$ cat src/rtl/shift_sequencer.sv
// Multi-cycle SLL/SRL/SRA unit for the RV32EC core.
// Shifts an accumulator by Step or 1 bit per cycle, so no full barrel shifter is needed.
module shift_sequencer #(
    parameter int Width      = 32,
    parameter int ShamtWidth = 5,
    parameter int Step       = 4
) (
    input  logic                  Clk,
    input  logic                  Reset,
    input  logic                  Start,
    input  logic [1:0]            CtrlShiftOp,
    input  logic [Width-1:0]      Rs1,
    input  logic [ShamtWidth-1:0] Shamt,
    output logic                  Busy,
    output logic                  Done,
    output logic [Width-1:0]      Rd
);

    typedef enum logic [1:0] {
        IDLE  = 2'd0,
        SHIFT = 2'd1,
        DONE  = 2'd2
    } state_t;

    localparam logic [1:0] OP_SLL = 2'b00;
    localparam logic [1:0] OP_BAD = 2'b01;
    localparam logic [1:0] OP_SRL = 2'b10;

    localparam logic [ShamtWidth-1:0] STEP_C = ShamtWidth'(Step);
    localparam logic [ShamtWidth-1:0] ONE_C  = ShamtWidth'(1);

    state_t                r_state;
    logic [Width-1:0]      r_acc;
    logic [ShamtWidth-1:0] r_count;
    logic [1:0]            r_op;

    state_t                w_state_nxt;
    logic [Width-1:0]      w_acc_nxt;
    logic [ShamtWidth-1:0] w_count_nxt;
    logic [1:0]            w_op_nxt;
    logic                  w_accept;
    logic                  w_big;
    logic [ShamtWidth-1:0] w_k;
    logic [Width-1:0]      w_acc_step;
    logic [Width-1:0]      w_acc_one;

    // Only two fixed shift distances exist, so each is just wiring.
    always_comb begin
        w_acc_step = r_acc;
        w_acc_one  = r_acc;
        unique case (r_op)
            OP_SLL: begin
                w_acc_step = r_acc << Step;
                w_acc_one  = r_acc << 1;
            end
            OP_SRL: begin
                w_acc_step = r_acc >> Step;
                w_acc_one  = r_acc >> 1;
            end
            default: begin
                w_acc_step = $signed(r_acc) >>> Step;
                w_acc_one  = $signed(r_acc) >>> 1;
            end
        endcase
    end

    assign w_accept = Start && (r_state != SHIFT);
    assign w_big    = (r_count >= STEP_C);
    assign w_k      = w_big ? STEP_C : ONE_C;

    always_comb begin
        w_state_nxt = r_state;
        w_acc_nxt   = r_acc;
        w_count_nxt = r_count;
        w_op_nxt    = r_op;
        unique case (r_state)
            SHIFT: begin
                w_acc_nxt   = w_big ? w_acc_step : w_acc_one;
                w_count_nxt = r_count - w_k;
                if (w_count_nxt == '0) begin
                    w_state_nxt = DONE;
                end
            end
            default: begin
                w_state_nxt = IDLE;
                if (w_accept) begin
                    w_acc_nxt   = Rs1;
                    w_count_nxt = Shamt;
                    w_op_nxt    = CtrlShiftOp;
                    if ((Shamt == '0) || (CtrlShiftOp == OP_BAD)) begin
                        w_state_nxt = DONE;
                    end else begin
                        w_state_nxt = SHIFT;
                    end
                end
            end
        endcase
    end

    always_ff @(posedge Clk) begin
        if (Reset) begin
            r_state <= IDLE;
            r_acc   <= '0;
            r_count <= '0;
            r_op    <= OP_SLL;
        end else begin
            r_state <= w_state_nxt;
            r_acc   <= w_acc_nxt;
            r_count <= w_count_nxt;
            r_op    <= w_op_nxt;
        end
    end

    assign Busy = (r_state == SHIFT);
    assign Done = (r_state == DONE);
    assign Rd   = r_acc;

endmodule

$ cat config.mk
export PLATFORM = ihp-sg13g2
export DESIGN_NAME = shift_sequencer
export DESIGN_NICKNAME = d
export VERILOG_FILES = /design/src/rtl/shift_sequencer.sv
export SDC_FILE = /design/constraint.sdc
export NUM_CORES = 1
export LEC_CHECK = 0
export BUFFER_PORTS_ARGS = -buffer_cell sg13g2_buf_2
export CORE_MARGIN = 24
export CORE_UTILIZATION = 25
export DETAILED_ROUTE_END_ITERATION = 16
export PLACE_DENSITY_LB_ADDON = 0.12
export SYNTH_ARGS = -nofsm -noshare
export SYNTH_HDL_FRONTEND = slang
export SYNTH_SLANG_ARGS = --single-unit
export TNS_END_PERCENT = 100
$ cat constraint.sdc
create_clock -name Clk -period 1.1 [get_ports Clk]
set_input_delay 0.275 -clock Clk [delete_from_list [all_inputs] [get_ports Clk]]
set_output_delay 0.275 -clock Clk [all_outputs]
set_load 0.02 [all_outputs]
# Word level (Yosys, flattened, before mapping)
# Cells that the tools add are included.
# op_classes
addsub	1
n_lt_le_gt_ge	1
n_eq_ne	7
mux	12
bitwise_logic	1
n_reduce_logical	8
# op_table
op	n
$pmux W32 S2	2
$mux W32	3
$logic_not A5 Y1	2
$mux W5	2
$mux W2	4
$ge A5 B3 Y1 const B	1
$sub A5 B3 Y5	1
$eq A2 B1 Y1 const B	2
$eq A2 B2 Y1 const B	2
$ne A2 B1 Y1 const B	2
$reduce_and A2 Y1	2
$mux W3	1
$ne A3 B1 Y1 const B	1
$logic_not A2 Y1	1
$reduce_bool A2 Y1	1
$logic_and A1 B1 Y1	1
$logic_or A1 B1 Y1	1
$not A1 Y1	1
# word_totals
reg_bits	41
in_bits	42
out_inout_bits	34
elab_cells	35

# Logic depth before layout (Yosys ltp)
# Gate-level depths: netlist (run 1).
# depth
depth_word	6
ltp_mapped	7
depth_no_buf	5

# Worst setup path after synthesis (run 1)
# OpenSTA, ideal clock, no wires.
# synth_timing
kind	input port to flip-flop
startpoint	input port Start
endpoint	register r_acc[10], in the netlist Rd[10]
setup_ns	0.138
arrival_time_ns	0.839
required_ns	0.962
setup_slack_ns	0.123
cell_stages	5
path_buffers	2
path_cell_list	buf_2 > buf_1 > mux2_1 > nor2_1 > nor4_1
# synth_between
elab_chain_len	2
# synth_rtl
element	line	text
from (decl)	10	input logic Start,
$logic_and A1 B1 Y1	67	assign w_accept = Start && (r_state != SHIFT);
$reduce_bool A2 Y1 (no source line)	n/a	
to (signal assigned)	108	r_acc <= w_acc_nxt;
to (decl)	33	logic [Width-1:0] r_acc;
# No other way between the ends.
# A chain may end at the register's enable or synchronous reset.

# Worst setup path after layout (run 1)
# layout_timing
startpoint	register r_count[3]
endpoint	register r_acc[30], in the netlist Rd[30]
# layout_between
elab_chain_len	3
# layout_rtl
element	line	text
from (decl)	34	logic [ShamtWidth-1:0] r_count;
from (signal assigned)	109	r_count <= w_count_nxt;
$ge A5 B3 Y1	68	assign w_big = (r_count >= STEP_C);
$mux W32	78	w_acc_nxt = w_big ? w_acc_step : w_acc_one;
$mux W32	76	unique case (r_state)
# No other way between the ends.

==> summary by stage, run 1 <==
Status
The flow ran to the end, and the final reports show no timing, DRC or antenna violations.

Timing
After layout, the minimum clock period comes to 1.05 ns. The maximum clock skew at final layout is 0.00274 ns. The achievable clock frequency is 953 MHz. At the pin with the least slew margin, the transition time is 0.189 ns.

Setup repair after global routing could not meet its margin everywhere. Of the available clock period, the critical path in the final layout requires 95.4%. The setup-violating endpoint count in the final report is 0. The final count of hold timing violations is 0.

On the final layout, the worst hold slack is 0.291 ns. The max-slew violation count came to 0. In this run the tightest slew margin relative to its limit is 92.5%. Setup slack on the critical path of the routed design comes to 0.0504 ns. The number of max-fanout violations in the final report is 0.

Worst setup path
The number of cell instances on the worst register-to-register path is 6. In this run the worst setup path begins at r_count[3]$_SDFFE_PP0P_. The worst flop-to-flop path endpoint is Rd[30]$_SDFFE_PP0P_. By startpoint and endpoint, the worst setup path is classified as reg -> reg. At the worst endpoint, the arrival time is 1.10 ns. The maximum fanout along the worst path is 7.

The capture point of the worst path is Rd[30]$_SDFFE_PP0P_. The setup check on the worst reg-to-reg path leaves a slack of 0.05 ns. The worst reg2reg path startpoint is r_count[3]$_SDFFE_PP0P_. The worst setup path is launched from a flop. The worst setup path is captured at a flop. The required time reported for the critical path endpoint is 1.15 ns.

Detailed routing
The first-pass iteration count of the detailed router is 4. The starting DRC count in detailed routing is 108. The DRC violations left is 0. The post-detailed-route count of antenna-violating nets is 0. Dividing the detail-routed via count by the number of cells gives 5.71. After detailed routing, the average wire length per cell comes to 27.7 um. For this block, the routed nets add up to 15000 um of wire.

The Metal2 wire length is 7900 um. The amount of wire on Metal4 after detailed routing is 166 um. Summing over every cut layer, the via total after detailed routing is 3079.

The routed length on Metal3 is 6870 um.

Synthesis
The cell accounting for the most synthesized area is dfrbpq_1. Summing every instance area after synthesis gives 5270 um^2. The number of register bits inferred by synthesis is 41. The number of different library cells used by synthesis comes to 29. By area the synthesized netlist is led by dfrbpq_1 38%, mux2_1 12%, nor3_1 7.6%, and2_1 7.2%, nor2_1 6.2%. Synthesis produced a netlist whose cell count is 368. For this run, the number of Yosys warnings is 1. The average cell area after synthesis is 14.3 um^2. The sequential element share of the synthesized area is 38.1%. The top cell type's share of synthesized area is 38.1%.

Power
Power spread over the standard cell area amounts to 660 nW/um^2. The total power of the final layout is 4.68 mW. The share of total power consumed by net switching is 26.2%.

For this design the total switching power over the nets is 1.23 mW. Of the total power, combinational logic draws 26.6%. The design internal power is 3.45 mW. The maximum vdd ir drop is 10.5 mV. The cell leakage power is 848 nW. The clock network is responsible for 22.7% of the overall power. Of the total power, registers draw 50.8%.

Cells and area
The number of antenna cells inserted is 0. The library cells used most frequently in the layout, excluding fill and tap cells, are 95 x buf_2, 45 x nor2_1, 41 x dfrbpq_1, 41 x tiehi, 38 x and2_1. The utilization of the core after routing is 35.0%. The finished layout holds 539 standard cells, fillers aside. The proportion of layout cells with a drive suffix above 1 is 26.0%. Counting the fill cells in the layout gives 1390.

The growth of design area from synthesis to finish is 34.6%. The final layout contains 576 nets. Leaving out fill and tap cells, the most frequent cell in the layout is buf_2.

Floorplanning
The die extent in y is 193 um. The floorplan row count is 37. The area of the core is 20300 um^2.

The die is 193 um wide. The floorplan step defined a die boundary enclosing 37300 um^2. The tapcell count is 0.

For this configuration, the core starts out at a cell density of 26.0%. In this run the count of I/O pins placed on the die edge is 76.

Clock tree
CTS placed an instance of buf_8 at the clock tree root. The clock sink count is 41. Clock-pin slew was measured on the worst setup and hold paths at 0.03 ns.

TritonCTS created 9 clock buffers. The clock tree from TritonCTS is done. CTS built an H-tree with a depth of 3.

The deepest clock path buffer count is 2. The later pin in the worst-skew pair is clocked with a latency of 0.18 ns. The number of hold-repair buffers added at the cts stage is 0.

GRT
The first-pass GRT wire length is 22200 um. The largest net degree at the start of global routing is 9. The initial antenna violation count was 0.

Global routing used 5.35% of the available tracks. The total overflow left after global routing is 0. The number of global-route vias before repair was 3197.

Place
The cell total after placement is 517. In this run the tool buffered the top-level ports with 75 buffer cells. Summed over all nets, the half-perimeter wirelength after detailed placement is 11900 um.

The pre-CTS setup slack is 0.0277 ns. The weighted congestion at the end of routability-driven global placement is 0.521.

Job
Max-cap violations in this run came to 0.

Min path
The kind of path behind the tightest hold check is in -> reg.
-- worst max-delay path: stages, from the launching register on --
cell and delay (ns):
dfrbpq_1 0.20, nor3_2 0.11, buf_2 0.15, buf_2 0.14, mux2_1 0.18, nand3b_1 0.05
nand3_1 0.09
-- what timing repair did --
action,in CTS,in global routing
gates cloned,0,0
gates resized for setup,1,26
pin swaps,0,2
endpoints found under the setup margin,1,21
setup buffers,4,2
-- logic make-up (layout without fill, tap and decap cells) --
logic type             after synthesis  in the layout  synth area share [%]
multiplexers                        34             34                  11.7
AO/OA/AOI/OAI                       55             55                  11.1
other                                1             41                 0.138
buffers and inverters               37            168                  5.37
flip-flops                          41             41                  38.1
AND/OR/NAND/NOR                    199            199                  33.3
XOR/XNOR                             1              1                 0.275
-- worst min path at each step --
stage                                  from                      end  slack (ns)  cells past startpoint
detailed placement  r_count[1]$_SDFFE_PP0P_  r_count[1]$_SDFFE_PP0P_        0.33                      2
global route                        Rs1[31]      Rd[31]$_SDFFE_PP0P_        0.28                      3
CTS                                 Rs1[31]      Rd[31]$_SDFFE_PP0P_        0.28                      3
finish                       CtrlShiftOp[1]     r_op[1]$_SDFFE_PP0P_        0.29                      3
floorplan           r_count[1]$_SDFFE_PP0P_  r_count[1]$_SDFFE_PP0P_        0.30                      2
global placement    r_count[1]$_SDFFE_PP0P_  r_count[1]$_SDFFE_PP0P_        0.34                      2
-- per-stage QoR --
step	setup TNS, ns	instance area (um^2)
after detailed placement	0	6630
after global placement	0	6630
after global routing	-0.111	7090
final	0	7090
after CTS	0	6920
after floorplan	0	5560
-- power groups by stage --
| stage | sequential (mW) | clock, mW | combinational, mW |
|---|---|---|---|
| after floorplan | 2.43 | 0 | 0.639 |
| after global placement | 2.40 | 0 | 1.20 |
| after detailed placement | 2.40 | 0 | 1.19 |
| after CTS | 2.38 | 1.10 | 1.21 |
| after global routing | 2.40 | 1.17 | 1.37 |
| final | 2.38 | 1.06 | 1.24 |
-- registers in the layout, indices dropped and copies added (netlist names) --
name,count
Rd,32
r_count,5
r_op,2
r_state,2
-- final cells by class --
| cell class | count | area [um^2] | area share, % |
|---|---|---|---|
| Inverter | 8 | 49.0 | 0.691 |
| Tie cell | 41 | 298 | 4.20 |
| Clock inverter | 7 | 38.1 | 0.537 |
| Timing Repair Buffer | 144 | 1390 | 19.6 |
| Multi-Input combinational cell | 289 | 3100 | 43.6 |
| Sequential cell | 41 | 2010 | 28.3 |
| Clock buffer | 9 | 212 | 2.99 |
-- metal layers --
metal,part of all wire (%),track usage (%)
Metal5,0.13,0
Metal4,1.1,0
Metal3,46,8.75
Metal2,53,13.1
-- cells in the mapped netlist (all sizes together) --
master,number
mux2,34
nor4,23
or3,1
nand3,2
nor2b,5
inv,8
a21oi,20
dfrbpq,41
nand2,23
buf,29
o21ai,15
xor2,1
nand3b,2
or2,2
a21o,6
nand2b,8
nand4,1
tiehi,1
a22oi,3
a221oi,11
nor3,45
and2,42
nor2,45
(Power assumes the default switching activity.)
==> run 2: changes to the inputs <==
ABC_CLOCK_PERIOD_IN_PS = 1100   (was unset)
CAP_MARGIN = 20   (was unset)
RECOVER_POWER = 25   (was unset)
==> summary by stage, run 2 (synthesis results as in run 1) <==
Detailed routing
For this block, the routed nets add up to 14900 um of wire. The post-detailed-route count of antenna-violating nets is 0. The first detailed-routing pass ran for 4 iterations. The starting DRC count in detailed routing is 102. The DRC violations left is 0. The number of vias per cell is 5.70. The routed wire length per instance is 27.7 um.

The via count is 3070.

Place
The cell area after placement is 6630 um^2. The HPWL after detailed placement is 11900 um. Input and output buffers added on the ports amount to 75. The weighted congestion at the end of routability-driven global placement is 0.521. Counting tap cells, the placed design contains a total of 517 instances.

Timing
The worst pin sits at a relative slew slack of 92.5%. The number of max-fanout violations in the final report is 0. The worst hold-check slack is 0.291 ns. Between clock sinks in the finished design, the worst skew comes to 0.00270 ns. The max-slew violation count is 0. Setup repair after global routing could not meet its margin everywhere. The setup-violating endpoint count in the final report is 0. The final count of hold timing violations is 0.

Timing would allow up to 953 MHz. The clock period could shrink to 1.05 ns. Dividing the final minimum period by the clock period gives 95.4%. At the pin with the least slew margin, the transition time is 0.189 ns.

Worst setup path
The maximum fanout along the worst path is 7. Traced cell by cell, the critical path runs through nor3_2 -> buf_2 -> buf_2 -> mux2_1 -> nand3b_1 -> nand3_1. The required time reported for the critical path endpoint is 1.15 ns. The largest single stage delay on the critical path is 0.20 ns. The worst reg2reg path startpoint is r_count[3]$_SDFFE_PP0P_.

At the worst endpoint, the arrival time is 1.10 ns. In this design, the critical path's most frequently occurring cell is buf_2. STA classifies the critical path startpoint as a flop. The critical path starts at r_count[3]$_SDFFE_PP0P_.

The kind of capture point of the worst setup path is a flop. The slowest stage of the critical path belongs to the cell dfrbpq_1. The worst setup path category is reg -> reg.

Clock tree
The total clock buffers created by CTS is 9. TritonCTS built the clock tree. The H-tree level count is 3. The clock sink count is 41. Clock-pin slew was measured on the worst setup and hold paths at 0.03 ns.

In this run the clock root is driven by a buf_8. For this design, the CTS-stage hold fixing added 0 buffers. In this run the deepest clock path goes through 2 buffers. The later-pin clock latency in the skew report is 0.18 ns.

Status
The run finished with clean final reports.

Job
Max-cap violations in this run came to 0.

GRT
The largest net degree at the start of global routing is 9. The global-route congestion overflow total is 0. The first global-routing pass estimated 22200 um of wire. The number of global-route vias before repair came to 3197. The aggregate global-route resource usage is 5.35%.

The initial antenna violation count came to 0.

Cells and area
The register with the most flip-flops in the layout has 32 of them. The most frequent standard cell in the layout excluding fill and tap cells is buf_2. From synthesis to final layout, the design area changed by 34.1%. The final layout contains 576 nets. Once layout is done, the placed cells without fillers occupy 7070 um^2. The proportion of layout cells with a drive suffix above 1 is 23.2%. Leaving out fill and tap cells, the most frequent cells in the layout are 80 x buf_2, 50 x buf_1, 45 x nor2_1. The number of antenna cells inserted is 0. The finished layout holds 539 standard cells, fillers aside.

Floorplanning
The floorplan row count is 37. The flow inserted 0 tap cells. The I/O pin count is 76.

The die is 193 um tall. The initial core utilization is 26.0%. The chip width is 193 um. The floorplan step defined a die boundary enclosing 37300 um^2. The area of the core is 20300 um^2.

Power
The cell leakage power is 848 nW. In this run the power density over the cells is 661 nW/um^2. The total power of the final layout is 4.67 mW.

The maximum vdd ir drop is 10.5 mV.

Min path
The startpoint of the worst hold path is CtrlShiftOp[1]. The min-delay analysis places its worst path in the category in -> reg.
-- run 2: cell count changes in the layout (fill, tap and decap cells not counted) --
cell,previous run,this run
buf_2,95,80
buf_1,35,50
-- run 2: path summary, 6_finish.rpt --
check,to,slack (ns),cells after the start
worst max-delay path,Rd[30]$_SDFFE_PP0P_,0.05,6
worst min-delay path,r_op[1]$_SDFFE_PP0P_,0.29,3
worst max register to register,Rd[30]$_SDFFE_PP0P_,0.05,6
worst min register to register,r_count[1]$_SDFFE_PP0P_,0.34,2
-- run 2: through the flow --
| stage | utilization (%) | setup WS, ns | setup TNS [ns] |
|---|---|---|---|
| floorplan | - | 0.123 | 0 |
| global placement | 32.7 | 0.00856 | 0 |
| detailed placement | 32.7 | 0.0277 | 0 |
| CTS | 34.1 | 0.000579 | 0 |
| global route | 34.8 | -0.0350 | -0.111 |
| finish | 34.8 | 0.0505 | 0 |
-- run 2: per-layer routing --
layer,global-route usage [%],vias to the layer above,wire length [um]
Metal1,-,1633,-
Metal3,8.75,42,6880
Metal4,0,0,132
Metal2,13.1,1395,7930
Metal5,0,-,0
-- run 2: area by class of cell --
class,instances,area [um^2]
Multi-Input combinational cell,289,3100
Fill cell,1396,13200
Tie cell,41,298
Sequential cell,41,2010
Clock buffer,9,212
Clock inverter,7,38.1
Timing Repair Buffer,144,1360
Inverter,8,49.0
-- run 2: what timing repair did --
item,CTS,global route
setup buffers,4,2
gates resized for setup,1,26
endpoints found under the setup margin,1,21
pin swaps,0,2
-- run 2: where the power goes --
part | switching, mW | internal (mW)
clock network | 0.444 | 0.621
logic | 0.650 | 0.580
registers | 0.137 | 2.24
-- run 2: worst max-delay path, delay by kind of cell (launching register included) --
family	cells	cell delay (ns)
AND/OR/NAND/NOR	3	0.25
flip-flops	1	0.20
multiplexers	1	0.18
buffers and inverters	2	0.29
